File: src/rtl/ccd_word_packer.sv
// Packs the CCD grayscale pixel stream into 16*LANES-bit words, one frame of WORDS words per start.
// Optional build macro PACKER_INVERT_EN stores inverted pixels (white-on-black).
module ccd_word_packer #(
   parameter int PIX_W  = 12,
   parameter int LANES  = 16,
   parameter int WORDS  = 49,
   parameter int ADDR_W = 7
) (
   input  logic                  clk,
   input  logic                  rst,
   input  logic                  start,
   input  logic                  sof,
   input  logic                  pix_val,
   input  logic [PIX_W-1:0]      pix_data,
   output logic                  dmem_wren,
   output logic [ADDR_W-1:0]     dmem_wraddr,
   output logic [16*LANES-1:0]   dmem_wrdata,
   output logic                  busy,
   output logic                  done,
   output logic                  sof_err
);
   localparam int CNT_W = (LANES > 1) ? $clog2(LANES) : 1;

   typedef enum logic [1:0] {S_IDLE, S_ARMED, S_PACK, S_DONE} state_t;

   state_t                 state, state_nxt;
   logic [CNT_W-1:0]       lane_cnt, lane_idx;
   logic [ADDR_W-1:0]      addr, addr_cur;
   logic [LANES-1:0][15:0] asm_q, word_nxt;
   logic [15:0]            lane_val;
   logic                   take, rewind, finish, sof_hit, word_full, wr_last;

`ifdef PACKER_INVERT_EN
   assign lane_val = {{(16-PIX_W){1'b0}}, ~pix_data};
`else
   assign lane_val = {{(16-PIX_W){1'b0}}, pix_data};
`endif

   assign busy = (state == S_ARMED) || (state == S_PACK);

   always_ff @(posedge clk or posedge rst) begin
      if (rst) state <= S_IDLE;
      else     state <= state_nxt;
   end

   always_comb begin
      state_nxt = state;
      take      = 1'b0;
      rewind    = 1'b0;
      finish    = 1'b0;
      sof_hit   = 1'b0;
      if (start) begin
         state_nxt = S_ARMED;
         rewind    = 1'b1;
      end else begin
         case (state)
            S_ARMED: if (sof) begin
               state_nxt = S_PACK;
               rewind    = 1'b1;
               take      = pix_val;
            end
            // the final write cycle closes the frame; pixels and sof in it are dropped
            S_PACK: if (dmem_wren && wr_last) begin
               state_nxt = S_DONE;
               finish    = 1'b1;
            end else begin
               take = pix_val;
               if (sof) begin
                  rewind  = 1'b1;
                  sof_hit = (lane_cnt != '0) || (addr != '0);
               end
            end
            default: ;
         endcase
      end
      lane_idx           = rewind ? '0 : lane_cnt;
      addr_cur           = rewind ? '0 : addr;
      word_full          = take && (lane_idx == CNT_W'(LANES-1));
      word_nxt           = asm_q;
      word_nxt[lane_idx] = lane_val;
   end

   // Completed words move to the output register, so the assembly buffer is free the next cycle.
   always_ff @(posedge clk or posedge rst) begin
      if (rst) begin
         lane_cnt    <= '0;
         addr        <= '0;
         asm_q       <= '0;
         wr_last     <= 1'b0;
         dmem_wren   <= 1'b0;
         dmem_wraddr <= '0;
         dmem_wrdata <= '0;
         done        <= 1'b0;
         sof_err     <= 1'b0;
      end else begin
         dmem_wren <= 1'b0;
         if (start) begin
            done    <= 1'b0;
            sof_err <= 1'b0;
         end
         if (finish)  done    <= 1'b1;
         if (sof_hit) sof_err <= 1'b1;
         if (rewind) begin
            lane_cnt <= '0;
            addr     <= '0;
         end
         if (take) begin
            asm_q[lane_idx] <= lane_val;
            if (word_full) begin
               dmem_wren   <= 1'b1;
               dmem_wraddr <= addr_cur;
               dmem_wrdata <= word_nxt;
               lane_cnt    <= '0;
               wr_last     <= (addr_cur == ADDR_W'(WORDS-1));
               addr        <= (addr_cur == ADDR_W'(WORDS-1)) ? addr_cur : addr_cur + 1'b1;
            end else begin
               lane_cnt <= lane_idx + 1'b1;
            end
         end
      end
   end
endmodule
File: config.mk
export PLATFORM = asap7
export DESIGN_NAME = ccd_word_packer
export DESIGN_NICKNAME = d
export VERILOG_FILES = /design/src/rtl/ccd_word_packer.sv
export SDC_FILE = /design/constraint.sdc
export NUM_CORES = 1
export LEC_CHECK = 0
export BUFFER_PORTS_ARGS = -buffer_cell BUFx2_ASAP7_75t_R
export CORE_ASPECT_RATIO = 1.4
export CORE_MARGIN = 1.2
export CORE_UTILIZATION = 35
export CORNER = TC
export DETAILED_ROUTE_END_ITERATION = 6
export HOLD_SLACK_MARGIN = 12.0
export PLACE_DENSITY_LB_ADDON = 0.3
export SLEW_MARGIN = 10
export SYNTH_ARGS = -nofsm -noshare
export SYNTH_HDL_FRONTEND = slang
export SYNTH_SLANG_ARGS = --single-unit
File: constraint.sdc
# times in ps, capacitances in fF
create_clock -name clk -period 3240 [get_ports clk]
set_clock_uncertainty 20 [all_clocks]
set_input_delay 162 -clock clk [delete_from_list [all_inputs] [get_ports clk]]
set_output_delay 162 -clock clk [all_outputs]
set_load 2 [all_outputs]
* After elaboration in Yosys (flattened, before gate mapping) *
Cells that the tools add are included.

storage, ports and cells
  register bits after elaboration = 536
  bits of input ports = 17

operators by class
  add/sub/neg operators = 2
  $lt $le $gt $ge = 2
  equal/unequal tests = 6
  multiplexer cells = 34
  reduce and logical (&&, ||, !) cells = 12

operators by type and width
  cell                                                                number
  bitwise mux 256 bit                                                 1
  demux 16 bit (select 4 bit)                                         1
  2-to-1 mux 7 bit                                                    4
  2-to-1 mux 1 bit                                                    18
  2-to-1 mux 16 bit                                                   1
  2-to-1 mux 4 bit                                                    3
  adder 7 x 1 -> 7 bit (second input constant)                        1
  == test 7 x 6 -> 1 bit (second input constant)                      1
  nonzero test 7 bit                                                  1
  2-to-1 mux 2 bit                                                    3
  < comparator 4 x 5 -> 1 bit (second input constant)                 1
  adder 4 x 1 -> 4 bit (second input constant)                        1
  == test 4 bit (second input constant)                               1
  greater-or-equal comparator 4 x 1 -> 1 bit (second input constant)  1
  one-hot mux 1 bit (2 select lines)                                  2
  one-hot mux 2 bit (2 select lines)                                  1
  nonzero test 2 bit                                                  2
  nonzero test 4 bit                                                  1
  logical AND 1 bit                                                   3
  != test 3 x 2 -> 1 bit (second input constant)                      1
  != test 3 bit (second input constant)                               1
  AND reduction 3 bit                                                 1
  nonzero test 3 bit                                                  1
  == test 2 x 1 -> 1 bit (second input constant)                      1
  3 further kinds                                                     4

* Logic depth before layout (Yosys ltp) *
Gate-level depths: netlist of the first run.

  depth after elaboration = 10
  gate-level depth with buffers = 10
  mapped depth without buffers = 7

* Worst setup path after synthesis of the first run *
Ideal clock, no wire load.

  kind = input port to flip-flop
  start = input start
  end = register asm_q[112] (netlist name)
  library setup time = 18.8 ps
  data arrival time = 408.6 ps
  path slack = 2,792.6 ps
  cell stages on the path = 9
  cells stage by stage = INVx1 NAND2x1 OR5x1 BUFx2 OR5x1 BUFx2 BUFx3 NAND2x1 OA21x2

on the way
  cells in the longest elaborated chain, start to end = 7

ends and longest elaborated chain
  element                                                                                                          RTL line  source
  start: declaration                                                                                               11        input logic start,
  2-to-1 mux 1 bit                                                                                                 52        if (start) begin
  2-to-1 mux 4 bit                                                                                                 --
  < comparator 4 x 5 -> 1 bit (not written as such) or greater-or-equal comparator 4 x 1 -> 1 bit (tied branches)  108       asm_q[lane_idx] <= lane_val;
  logical AND 1 bit (not written as such)                                                                          108
  2-to-1 mux 16 bit (not written as such)                                                                          108
  demux 16 bit (select 4 bit)                                                                                      108
  bitwise mux 256 bit                                                                                              108
  end signal: indexed assignment                                                                                   108
  end: declaration                                                                                                 29        logic [LANES-1:0][15:0] asm_q, word_nxt;

Parallel ways exist; a longest one is shown, timed or not.
A chain may end at the register's enable or synchronous reset.

* Final worst setup path of the first run *
  start = register state[1]
  end = register dmem_wrdata[134]

on the way
  cells in the longest elaborated chain, start to end = 9

ends and longest elaborated chain
  element                                                                                                          RTL line  source
  start: declaration                                                                                               26        state_t state, state_nxt;
  start signal: assignment                                                                                         43        else state <= state_nxt;
  == test 2 bit or == test 2 x 1 -> 1 bit (tied branches)                                                          56        case (state)
  one-hot mux 1 bit (2 select lines)                                                                               56
  2-to-1 mux 1 bit                                                                                                 52
  2-to-1 mux 4 bit                                                                                                 --
  < comparator 4 x 5 -> 1 bit (not written as such) or greater-or-equal comparator 4 x 1 -> 1 bit (tied branches)  80        word_nxt[lane_idx] = lane_val;
  logical AND 1 bit (not written as such)                                                                          80
  2-to-1 mux 16 bit (not written as such)                                                                          80
  demux 16 bit (select 4 bit)                                                                                      80
  bitwise mux 256 bit                                                                                              80
  end signal: assignment                                                                                           112       dmem_wrdata <= word_nxt;
  end: declaration                                                                                                 17        output logic [16*LANES-1:0] dmem_wrdata,

Parallel ways exist; a longest one is shown, timed or not.

==> metrics.txt, run 1 <==
# TYPE chip_impl_metric gauge
chip_impl_metric{name="power_density",unit="mW/mm²"} 840
chip_impl_metric{name="ctsHtreeMaxLevel",unit=""} 1
chip_impl_metric{name="power.sequential.fraction",unit="%"} 51.7
chip_impl_metric{name="pwr-share-clk",unit="%"} 41.9
chip_impl_metric{name="crit_path_max_fanout",unit=""} 148
chip_impl_info{name="kind_of_capture_point_of_the_worst_setup_path",value="flop"} 1
chip_impl_metric{name="firstDrtPassIters",unit=""} 4
chip_impl_info{name="cts_tree",value="built"} 1
chip_impl_metric{name="yosys.area_share.xor_xnor",unit="%"} 0.294
chip_impl_metric{name="finalSetupTns",unit="ps"} 0
chip_impl_metric{name="dpl.cell_count",unit=""} 3068
chip_impl_metric{name="switchingPower",unit="µW"} 85.1
chip_impl_metric{name="post-route-min-period",unit="ps"} 676
chip_impl_metric{name="post_synthesis_share_of_cell_area_spent_on_full_adders_half_adders_and_majority_gates",unit="%"} 0
chip_impl_metric{name="placementRows",unit=""} 134
chip_impl_metric{name="core_area",unit="µm²"} 940
chip_impl_metric{name="netSwitchingFraction",unit="%"} 26.3
chip_impl_info{name="synth_flop_cell",value="DFFASRHQNx1"} 1
chip_impl_metric{name="power_report.internal_total",unit="µW"} 238
chip_impl_metric{name="clock_tree.buffer_depth",unit=""} 3
chip_impl_metric{name="routed-via-count",unit=""} 21700
chip_impl_metric{name="ff_latch_area",unit="µm²"} 197
chip_impl_info{name="clock-root-buffer",value="BUFx8"} 1
chip_impl_info{name="largest_family_of_logic_cells_by_synthesized_area",value="compound AO/OA/AOI/OAI gates"} 1
chip_impl_metric{name="layout-drive-gt1-share",unit="%"} 19.8
chip_impl_metric{name="final_max_slew_viol_count",unit=""} 0
chip_impl_metric{name="utilization",unit="%"} 40.9
chip_impl_metric{name="syn_inst",unit=""} 2078
chip_impl_metric{name="fin_cells",unit=""} 3119
chip_impl_metric{name="synth.distinct_cells",unit=""} 29
chip_impl_metric{name="floorplan.io_pins",unit=""} 284
chip_impl_metric{name="layout_worst_path_cycle_share",unit="%"} 20.9
chip_impl_metric{name="floorplan.die.width",unit="µm"} 28.4
chip_impl_metric{name="grt_util_all_layers",unit="%"} 8.60
chip_impl_metric{name="post_synth.cell_area_avg",unit="µm²"} 0.160
chip_impl_metric{name="report.final.setup_viol",unit=""} 0
chip_impl_metric{name="area_growth",unit="%"} 15.9
chip_impl_metric{name="clk_transition_reported_paths",unit="ps"} 18
chip_impl_metric{name="placement.io_buffers",unit=""} 283
chip_impl_metric{name="final.fill_count",unit=""} 4551
chip_impl_metric{name="via_count_of_the_first_global_routing_pass",unit=""} 19500
chip_impl_metric{name="synth-async-reset-ratio",unit="%"} 100
chip_impl_metric{name="dr.first_iter.drc_count",unit=""} 503
chip_impl_metric{name="postCtsSetupRepairBufs",unit=""} 0
chip_impl_metric{name="multiInputGateArea",unit="µm²"} 108
chip_impl_metric{name="peak_supply_drop",unit="mV"} 0.437
chip_impl_info{name="synth_top_cells_by_area",value="DFFASRHQNx1 (59%), OAI21x1 (6.6%), OR3x1 (5.1%)"} 1
chip_impl_metric{name="routed_wire_length",unit="mm"} 8.09
chip_impl_metric{name="overflow",unit=""} 0
chip_impl_info{name="critical_path_class",value="flop to flop"} 1
chip_impl_metric{name="n_antenna_cell",unit=""} 0
chip_impl_metric{name="timing.max_slew.rel_slack",unit="%"} 7.98
chip_impl_metric{name="total_leakage_power",unit="µW"} 0.323
chip_impl_metric{name="report.final.hold_viol_count",unit=""} 0
chip_impl_metric{name="dp_hpwl",unit="mm"} 5.29
chip_impl_metric{name="req_time_crit_path",unit="ps"} 3293
chip_impl_metric{name="cts_hold_buffers",unit=""} 0
chip_impl_info{name="worstHoldPathType",value="flop to flop"} 1
chip_impl_metric{name="max_stage_delay",unit="ps"} 104
chip_impl_info{name="outcome",value="complete, no violations"} 1
chip_impl_metric{name="slew_at_the_pin_closest_to_its_max_slew_limit",unit="ps"} 294
chip_impl_info{name="synth_common_cells",value="DFFASRHQNx1 (520), INVx1 (293), OR3x1 (193)"} 1
chip_impl_metric{name="die_h",unit="µm"} 38.8
chip_impl_metric{name="finalNetCount",unit=""} 2779
chip_impl_metric{name="cell_area_after_synthesis",unit="µm²"} 332
chip_impl_metric{name="setup_ws",unit="ps"} 2564
chip_impl_info{name="cp_cell_sequence",value="INVx1 > AND3x1 > OA22x2 > OR4x1 > INVx11 > BUFx10 > OA211x2 > AOI21x1"} 1
chip_impl_info{name="critPathLaunchType",value="flop"} 1
chip_impl_metric{name="synth_compound_area_share",unit="%"} 16.8
chip_impl_metric{name="post_cts_resized",unit=""} 0
chip_impl_metric{name="effective_utilization_at_floorplan",unit="%"} 35.3
chip_impl_info{name="synth_top_cell_by_area",value="DFFASRHQNx1"} 1
chip_impl_metric{name="post_drt_via_cell_ratio",unit=""} 6.95
chip_impl_info{name="synth.most_common_cell",value="DFFASRHQNx1"} 1
chip_impl_metric{name="place_ws",unit="ps"} 2536
chip_impl_metric{name="cts_buffers",unit=""} 27
chip_impl_metric{name="wl_per_instance",unit="µm"} 2.59
chip_impl_metric{name="synth_top_cell_area_share",unit="%"} 59.4
chip_impl_metric{name="cap_viol_max_count",unit=""} 0
chip_impl_metric{name="grt_first_pass_wirelength",unit="mm"} 12.0
chip_impl_metric{name="floorplan.die_area",unit="mm²"} 0.00110
chip_impl_metric{name="yosysSeqAreaShare",unit="%"} 59.4
chip_impl_metric{name="clock_sinks",unit=""} 520
chip_impl_metric{name="postRouteAntennaNets",unit=""} 0
chip_impl_metric{name="maxClockFrequency",unit="GHz"} 1.48
chip_impl_metric{name="drc_errors",unit=""} 0
chip_impl_metric{name="pwr-share-comb",unit="%"} 6.4
chip_impl_metric{name="place_congestion",unit=""} 0.553
chip_impl_metric{name="synth-warning-count",unit=""} 1
chip_impl_metric{name="worstSkewPairLatency",unit="ps"} 106
chip_impl_info{name="unrepaired_setup_endpoints_after_global_routing",value="no"} 1
chip_impl_info{name="cp_slowest_cell",value="OA211x2"} 1
chip_impl_metric{name="yosys.area_share.simple",unit="%"} 15.4
chip_impl_metric{name="synth_register_bits",unit=""} 520
chip_impl_metric{name="arrival",unit="ps"} 729
chip_impl_metric{name="grt_max_degree",unit=""} 182
layout make-up:
type	count	share of cell area, %
inverter	294	3.39
tap	336	2.55
tie	520	5.91
timing repair buffer	296	5.84
clock buffer	39	2.67
clock inverter	11	0.333
multi-input combinational	1103	28.1
sequential	520	51.2
metal layers:
layer	global-route usage [%]	vias to the layer above	share of wire, %	routed length (µm)
M7	0	-	0	0
M6	0	0	0	0
M5	1.71	0	2.8	227
M4	1.77	218	8.6	695
M3	18.6	1324	52	4210
M2	19.8	12600	37	2960
M1	-	7498	-	-
cell usage in the layout (no fill, tap or decap), types with 2 or more instances in the layout:
| cell | count |
|---|---|
| BUFx6f | 2 |
| BUFx8 | 8 |
| OR2x2 | 9 |
| INVx3 | 3 |
| AND2x2 | 25 |
| TIEHIx1 | 520 |
| AO21x1 | 92 |
| INVx1 | 292 |
| AND4x1 | 5 |
| OAI21x1 | 188 |
| BUFx3 | 8 |
| AOI21x1 | 74 |
| OR5x1 | 4 |
| XNOR2x2 | 4 |
| INVx4 | 2 |
| BUFx2 | 285 |
| OR3x1 | 193 |
| BUFx16f | 24 |
| AND3x1 | 59 |
| AND5x1 | 3 |
| OA21x2 | 124 |
| OA211x2 | 37 |
| OR4x1 | 7 |
| DFFASRHQNx1 | 520 |
| BUFx10 | 7 |
| NOR2x1 | 128 |
| NAND2x1 | 146 |
| INVx5 | 5 |
power by group through the flow:
stage / Clock, µW / Combinational, µW / Sequential (µW)
after CTS: 138 / 20.3 / 167
after detailed placement: 0 / 20.3 / 172
after global routing: 143 / 22.0 / 167
final: 136 / 20.7 / 167
after global placement: 0 / 20.1 / 171
after floorplan: 0 / 17.2 / 178
final timing paths:
kind / startpoint / to / slack (ps) / cells past startpoint
worst max-delay path: state[1] / dmem_wrdata[134] / 2564 / 8
worst min-delay path: dmem_wrdata[179] / dmem_wrdata[179] / 36 / 1
worst max register to register: state[1] / dmem_wrdata[134] / 2564 / 8
worst min register to register: dmem_wrdata[179] / dmem_wrdata[179] / 36 / 1
max in group asynchronous: rst / dmem_wrdata[214] / 2705 / 5
min in group asynchronous: rst / dmem_wrdata[111] / 52 / 2
cells by family (layout without fill, tap and decap cells):
logic type                Yosys count  after routing
xor gates and xnor gates            6              6
other                               1            520
DFF                               520            520
AOI/OAI and AO/OA                 517            517
buffers and inverters             454            640
and+or+nand+nor                   580            580
flip-flops by register name (all words and copies together), names as in the netlist:
name and flops:
addr 7, wr_last 1, state 2, sof_err 1
asm_q 240, lane_cnt 4, dmem_wren 1, dmem_wrdata 256
dmem_wraddr 7, done 1
worst max-delay path, delay by kind of cell (launching register included):
family	cells	cell delay, ps
AND/OR/NAND/NOR	2	110
AO/OA/AOI/OAI	3	196
buffers and inverters	3	160
flip-flops	1	78
stage by stage:
stage,cell area [µm²],hold slack [ps],total power [µW]
2_1_floorplan,355,34.8,195
3_3_place_gp,373,36.6,192
3_5_place_dp,373,36.8,192
4_1_cts,384,36.3,325
5_1_grt,385,37.0,332
6_report,385,35.5,323
(Power assumes the default switching activity.)
==> run 2: changes to the inputs <==
==> constraint.sdc (replaced) <==
# times in ps, capacitances in fF
create_clock -name clk -period 684 [get_ports clk]
set_clock_uncertainty 20 [all_clocks]
set_input_delay 34.2 -clock clk [delete_from_list [all_inputs] [get_ports clk]]
set_output_delay 34.2 -clock clk [all_outputs]
set_load 2 [all_outputs]
==> metrics.txt, run 2 (synthesized netlist as in run 1, its figures left out) <==
# TYPE chip_impl_metric gauge
chip_impl_metric{name="firstDrtPassIters",unit=""} 4
chip_impl_info{name="hold-path-endpoint",value="asm_q[128]"} 1
chip_impl_metric{name="worstSkewPairLatency",unit="ps"} 102
chip_impl_metric{name="crit_path_max_fanout",unit=""} 154
chip_impl_metric{name="floorplan.die.width",unit="µm"} 28.4
chip_impl_metric{name="placementRows",unit=""} 134
chip_impl_metric{name="n_antenna_cell",unit=""} 0
chip_impl_metric{name="grt_first_pass_wirelength",unit="mm"} 12.5
chip_impl_metric{name="final.fill_count",unit=""} 4584
chip_impl_metric{name="clk_transition_reported_paths",unit="ps"} 24
chip_impl_metric{name="cts_buffers",unit=""} 27
chip_impl_metric{name="switchingPower",unit="µW"} 407
chip_impl_metric{name="die_h",unit="µm"} 38.8
chip_impl_metric{name="dr.first_iter.drc_count",unit=""} 540
chip_impl_info{name="reg.largest.list",value="dmem_wrdata: 256 flops, asm_q: 240 flops"} 1
chip_impl_metric{name="arrival",unit="ps"} 614
chip_impl_metric{name="postRouteAntennaNets",unit=""} 0
chip_impl_metric{name="post_drt_via_cell_ratio",unit=""} 6.98
chip_impl_metric{name="floorplan.io_pins",unit=""} 284
chip_impl_metric{name="pwr-share-comb",unit="%"} 7.1
chip_impl_metric{name="report.final.hold_viol_count",unit=""} 0
chip_impl_metric{name="effective_utilization_at_floorplan",unit="%"} 35.3
chip_impl_metric{name="clock_sinks",unit=""} 520
chip_impl_metric{name="ctsHtreeMaxLevel",unit=""} 1
chip_impl_metric{name="floorplan.die_area",unit="mm²"} 0.00110
chip_impl_metric{name="routed-via-count",unit=""} 22300
chip_impl_metric{name="min_path_cells",unit=""} 6
chip_impl_metric{name="drc_errors",unit=""} 0
chip_impl_metric{name="dp_hpwl",unit="mm"} 5.30
chip_impl_info{name="worstHoldPathType",value="input port to flop"} 1
chip_impl_metric{name="groute.layer.m2.usage",unit="%"} 20.9
chip_impl_metric{name="maxClockFrequency",unit="GHz"} 1.79
chip_impl_info{name="kind_of_capture_point_of_the_worst_setup_path",value="flop"} 1
chip_impl_metric{name="report.final.setup_viol",unit=""} 0
chip_impl_metric{name="area_growth",unit="%"} 17.8
chip_impl_metric{name="fin_area",unit="µm²"} 391
chip_impl_metric{name="regToRegSetupSlack",unit="ps"} 125
chip_impl_metric{name="wl_per_instance",unit="µm"} 2.67
chip_impl_metric{name="layout-drive-gt1-share",unit="%"} 22.0
chip_impl_metric{name="post-route-min-period",unit="ps"} 559
chip_impl_metric{name="m3_usage",unit="%"} 19.9
chip_impl_info{name="unrepaired_setup_endpoints_after_global_routing",value="no"} 1
chip_impl_metric{name="placement.io_buffers",unit=""} 283
chip_impl_info{name="hold_path_startpoint",value="pix_data[0]"} 1
chip_impl_info{name="critical_path.reg2reg.startpoint",value="state[1]"} 1
chip_impl_metric{name="pwr-share-clk",unit="%"} 41.0
chip_impl_metric{name="worst_r2r_path_depth",unit=""} 7
chip_impl_metric{name="core_area",unit="µm²"} 940
chip_impl_metric{name="place_congestion",unit=""} 0.552
chip_impl_metric{name="slew_at_the_pin_closest_to_its_max_slew_limit",unit="ps"} 300
chip_impl_metric{name="power_density",unit="mW/mm²"} 3900
chip_impl_metric{name="netSwitchingFraction",unit="%"} 26.7
chip_impl_metric{name="clock_tree.buffer_depth",unit=""} 3
chip_impl_info{name="critPathLaunchType",value="flop"} 1
chip_impl_info{name="layout_common_cells",value="DFFASRHQNx1 (520), TIEHIx1 (520), BUFx2 (364)"} 1
chip_impl_metric{name="final_max_slew_viol_count",unit=""} 0
chip_impl_metric{name="total_leakage_power",unit="µW"} 0.329
chip_impl_info{name="outcome",value="complete, no violations"} 1
chip_impl_info{name="critical_path_class",value="flop to flop"} 1
chip_impl_metric{name="power_report.internal_total",unit="µW"} 1120
chip_impl_metric{name="postCtsSetupRepairBufs",unit=""} 0
chip_impl_metric{name="cap_viol_max_count",unit=""} 0
chip_impl_metric{name="finalSetupTns",unit="ps"} 0
chip_impl_metric{name="placedInstanceArea",unit="µm²"} 373
chip_impl_metric{name="overflow",unit=""} 0
chip_impl_metric{name="finalNetCount",unit=""} 2860
chip_impl_metric{name="via_count_of_the_first_global_routing_pass",unit=""} 19700
chip_impl_metric{name="flip_flop_count_of_the_largest_register_all_copies_and_words_added",unit=""} 256
chip_impl_metric{name="layout_worst_path_cycle_share",unit="%"} 81.7
chip_impl_info{name="cts_tree",value="built"} 1
chip_impl_metric{name="peak_supply_drop",unit="mV"} 2.34
chip_impl_metric{name="power.sequential.fraction",unit="%"} 51.9
chip_impl_metric{name="req_time_crit_path",unit="ps"} 739
chip_impl_metric{name="timing.max_slew.rel_slack",unit="%"} 6.35
chip_impl_metric{name="routed_wire_length",unit="mm"} 8.56
chip_impl_metric{name="gr-usage-m4",unit="%"} 1.79
chip_impl_metric{name="grt_util_all_layers",unit="%"} 9.06
chip_impl_info{name="registers.top_by_ff_count",value="dmem_wrdata"} 1
chip_impl_metric{name="grt_max_degree",unit=""} 155
chip_impl_info{name="reg2reg_to",value="dmem_wrdata[95]"} 1
chip_impl_info{name="grt_most_used_layer",value="M2"} 1
chip_impl_info{name="clock-root-buffer",value="BUFx8"} 1
[run 2: changes by cell type in the layout (fill, tap and decap cells not counted), moves of 2 or more]
cell,previous run,this run
BUFx6f,2,4
CKINVDCx6p67,0,2
INVx5,5,3
BUFx8,8,6
BUFx2,285,364
INVx3,3,1
INVx4,2,5
[run 2: how the worst max path moves through the flow]
stage / end / depth (start not counted) / from
after floorplan: addr[0] / 1 / rst
after global placement: dmem_wrdata[30] / 7 / state[1]
after detailed placement: dmem_wrdata[31] / 7 / state[1]
after CTS: dmem_wrdata[31] / 7 / state[1]
after global routing: dmem_wrdata[26] / 7 / state[1]
final: dmem_wrdata[95] / 7 / state[1]
[run 2: layer usage]
layer	up-vias	wire length, µm
M7	-	0
M6	0	0
M5	0	179
M4	195	803
M3	1413	4520
M2	13100	3060
M1	7659	-
[run 2: final cells by class]
class,count,area (µm²),area share [%]
Tap cell,336,9.80,2.51
Inverter,294,13.2,3.36
Clock inverter,12,1.63,0.418
Tie cell,520,22.7,5.82
Multi-Input combinational cell,1103,108,27.6
Clock buffer,37,9.68,2.48
Timing Repair Buffer,377,28.8,7.35
Sequential cell,520,197,50.4
[run 2: metrics by stage]
stage / hold slack, ps / worst slack [ps] / utilization [%] / cells / total power (µW)
after floorplan: 11.1 / 155 / - / 2597 / 901
after global placement: 36.5 / 153 / 39.7 / 3071 / 906
after detailed placement: 36.5 / 147 / 39.7 / 3071 / 908
after CTS: 13.7 / 142 / 41.6 / 3198 / 1530
after global routing: 16.6 / 108 / 41.6 / 3199 / 1560
final: 21.1 / 125 / 41.6 / 3199 / 1520
[run 2: repair_timing]
item                       4_1_cts  5_1_grt
hold buffers                    78        0
hold endpoints to repair       326        0
setup endpoints to repair        0        0
[run 2: worst max-delay path: stages, from the launching register on]
cell and delay (ps):
DFFASRHQNx1 76, INVx1 30, AND3x1 36, OA22x2 71
OR4x1 86, BUFx10 64, OR3x1 63, OAI21x1 10
[run 2: power by group through the flow]
stage,clock [µW],combinational [µW],sequential (µW)
floorplan,0,80.7,820
global placement,0,95.0,811
detailed placement,0,95.8,812
CTS,633,107,791
global route,658,115,790
finish,625,108,791
==> run 3: changes to the inputs <==
==> constraint.sdc (replaced) <==
# times in ps, capacitances in fF
create_clock -name clk -period 529 [get_ports clk]
set_clock_uncertainty 20 [all_clocks]
set_input_delay 26.45 -clock clk [delete_from_list [all_inputs] [get_ports clk]]
set_output_delay 26.45 -clock clk [all_outputs]
set_load 2 [all_outputs]
==> metrics.txt, run 3 (synthesized netlist as in run 1, its figures left out) <==
# TYPE chip_impl_metric gauge
chip_impl_metric{name="dp_hpwl",unit="mm"} 5.41
chip_impl_info{name="kind_of_capture_point_of_the_worst_setup_path",value="flop"} 1
chip_impl_metric{name="post-route-min-period",unit="ps"} 524
chip_impl_metric{name="flip_flop_count_of_the_largest_register_all_copies_and_words_added",unit=""} 256
chip_impl_info{name="outcome",value="finished, violations left"} 1
chip_impl_metric{name="layout-drive-gt1-share",unit="%"} 22.7
chip_impl_metric{name="routed-wl-m4",unit="µm"} 735
chip_impl_metric{name="design_power_total",unit="µW"} 1990
chip_impl_metric{name="postRouteAntennaNets",unit=""} 0
chip_impl_metric{name="overflow",unit=""} 0
chip_impl_metric{name="clock_sinks",unit=""} 520
chip_impl_metric{name="area_growth",unit="%"} 18.7
chip_impl_info{name="unrepaired_setup_endpoints_after_global_routing",value="no"} 1
chip_impl_info{name="layout_common_cells",value="DFFASRHQNx1 (520), TIEHIx1 (520), BUFx2 (359)"} 1
chip_impl_metric{name="pwr-share-comb",unit="%"} 7.0
chip_impl_metric{name="fin_cells",unit=""} 3222
chip_impl_metric{name="clk_transition_reported_paths",unit="ps"} 22
chip_impl_metric{name="arrival",unit="ps"} 579
chip_impl_metric{name="grt_first_pass_wirelength",unit="mm"} 12.4
chip_impl_metric{name="dr.first_iter.drc_count",unit=""} 538
chip_impl_metric{name="die_h",unit="µm"} 38.8
chip_impl_metric{name="finalSetupTns",unit="ps"} 0
chip_impl_info{name="worstHoldPathType",value="input port to async pin"} 1
chip_impl_metric{name="worstSkewPairLatency",unit="ps"} 103
chip_impl_metric{name="cap_viol_max_count",unit=""} 0
chip_impl_metric{name="dpl.cell_count",unit=""} 3095
chip_impl_metric{name="total_leakage_power",unit="µW"} 0.338
chip_impl_info{name="failing_checks",value="max-slew violations"} 1
chip_impl_metric{name="ctsHtreeMaxLevel",unit=""} 1
chip_impl_info{name="cts_tree",value="built"} 1
chip_impl_info{name="clock-root-buffer",value="BUFx8"} 1
chip_impl_metric{name="place_ws",unit="ps"} 41.5
chip_impl_metric{name="req_time_crit_path",unit="ps"} 584
chip_impl_metric{name="floorplan.die.width",unit="µm"} 28.4
chip_impl_metric{name="firstDrtPassIters",unit=""} 4
chip_impl_info{name="reg.largest.list",value="dmem_wrdata: 256 flops, asm_q: 240 flops"} 1
chip_impl_metric{name="n_antenna_cell",unit=""} 0
chip_impl_metric{name="power.sequential.fraction",unit="%"} 51.3
chip_impl_metric{name="report.final.setup_viol",unit=""} 0
chip_impl_metric{name="report.final.hold_viol_count",unit=""} 0
chip_impl_metric{name="finalNetCount",unit=""} 2883
chip_impl_metric{name="power_report.internal_total",unit="µW"} 1470
chip_impl_metric{name="final.fill_count",unit=""} 4630
chip_impl_metric{name="maxClockFrequency",unit="GHz"} 1.91
chip_impl_metric{name="placement.io_buffers",unit=""} 283
chip_impl_metric{name="grt_util_all_layers",unit="%"} 8.91
chip_impl_metric{name="routed-wl-m3",unit="mm"} 4.32
chip_impl_info{name="registers.top_by_ff_count",value="dmem_wrdata"} 1
chip_impl_metric{name="power_density",unit="mW/mm²"} 5060
chip_impl_metric{name="via_count_of_the_first_global_routing_pass",unit=""} 20000
chip_impl_metric{name="routed_wire_length",unit="mm"} 8.40
chip_impl_metric{name="placementRows",unit=""} 134
chip_impl_metric{name="netSwitchingFraction",unit="%"} 26.4
chip_impl_metric{name="clock_tree.buffer_depth",unit=""} 3
chip_impl_metric{name="final_max_slew_viol_count",unit=""} 13
chip_impl_metric{name="effective_utilization_at_floorplan",unit="%"} 35.3
chip_impl_info{name="critical_path_class",value="flop to flop"} 1
chip_impl_metric{name="pwr-share-clk",unit="%"} 41.7
chip_impl_metric{name="place_congestion",unit=""} 0.550
chip_impl_metric{name="layout_worst_path_cycle_share",unit="%"} 99.1
chip_impl_metric{name="floorplan.io_pins",unit=""} 284
chip_impl_info{name="critPathLaunchType",value="flop"} 1
chip_impl_metric{name="drc_errors",unit=""} 0
chip_impl_metric{name="cts_buffers",unit=""} 28
chip_impl_metric{name="routed-via-count",unit=""} 22300
chip_impl_metric{name="setup_ws",unit="ps"} 4.98
chip_impl_metric{name="slew_at_the_pin_closest_to_its_max_slew_limit",unit="ps"} 325
chip_impl_metric{name="floorplan.die_area",unit="mm²"} 0.00110
chip_impl_metric{name="wl_m2",unit="mm"} 3.14
chip_impl_metric{name="switchingPower",unit="µW"} 526
chip_impl_metric{name="wl_per_instance",unit="µm"} 2.61
chip_impl_metric{name="peak_supply_drop",unit="mV"} 2.54
chip_impl_metric{name="post_drt_via_cell_ratio",unit=""} 6.93
chip_impl_metric{name="core_area",unit="µm²"} 940
chip_impl_metric{name="crit_path_max_fanout",unit=""} 108
chip_impl_metric{name="timing.max_slew.rel_slack",unit="%"} -1.54
chip_impl_metric{name="grt_max_degree",unit=""} 126
[run 3: changes by cell type in the layout (fill, tap and decap cells not counted), moves of 2 or more]
cell / before / now
BUFx3: 8 / 30
BUFx2: 364 / 359
BUFx6f: 4 / 8
INVx3: 1 / 5
INVx4: 5 / 2
BUFx16f: 24 / 26
BUFx24: 1 / 3
CKINVDCx6p67: 2 / 0
[run 3: path summary, 6_finish.rpt]
path                                   from                to  slack, ps  cells after the start
max                                state[0]  dmem_wrdata[153]          5                      9
max in group asynchronous               rst  dmem_wrdata[207]        339                      8
min                                     rst         asm_q[38]         14                      7
min in group clk                      start           sof_err         24                      8
min reg2reg                dmem_wrdata[167]  dmem_wrdata[167]         36                      1
max reg2reg                        state[0]  dmem_wrdata[153]          5                      9
[run 3: routing by layer]
metal	part of all wire, %	vias up	GRT usage [%]
M3	51	1340	18.9
M5	2.5	0	1.65
M6	0	0	0
M1	-	7705	-
M2	37	13100	21.1
M7	0	-	0
M4	8.8	207	1.69
[run 3: final cells by class]
class | count | area [µm²] | area share, %
inverter | 294 | 13.2 | 3.34
clock buffer | 39 | 10.3 | 2.61
tie | 520 | 22.7 | 5.77
timing repair buffer | 399 | 31.6 | 8.02
multi-input combinational | 1103 | 108 | 27.4
tap | 336 | 9.80 | 2.49
clock inverter | 11 | 1.20 | 0.303
sequential | 520 | 197 | 50.0
[run 3: what timing repair did]
action / 4_1_cts / 5_1_grt
setup buffers: 0 / 3
endpoints found under the hold margin: 695 / 0
gates resized for setup: 0 / 1
hold buffers: 72 / 0
setup endpoints to repair: 0 / 92
[run 3: power groups by stage]
stage | Clock (µW) | Combinational [µW] | Sequential [µW]
finish | 831 | 139 | 1020
global route | 875 | 148 | 1020
CTS | 843 | 137 | 1020
detailed placement | 0 | 125 | 1050
global placement | 0 | 124 | 1050
floorplan | 0 | 104 | 1060
[run 3: critical path, stage by stage, from the launching register on]
cell and delay (ps):
DFFASRHQNx1 82, XOR2x1 34, AND3x4 31, BUFx2 20
OAI21x1 25, OR4x2 60, BUFx24 33, BUFx24 36
OR3x1 66, OAI21x1 10
[run 3: metrics by stage]
step	cell area, µm²	hold slack, ps	utilization, %
6_report	394	14.3	41.9
5_1_grt	394	16.5	41.9
4_1_cts	393	15.0	41.8
3_5_place_dp	376	25.1	40.0
3_3_place_gp	376	25.5	40.0
2_1_floorplan	355	3.38	-
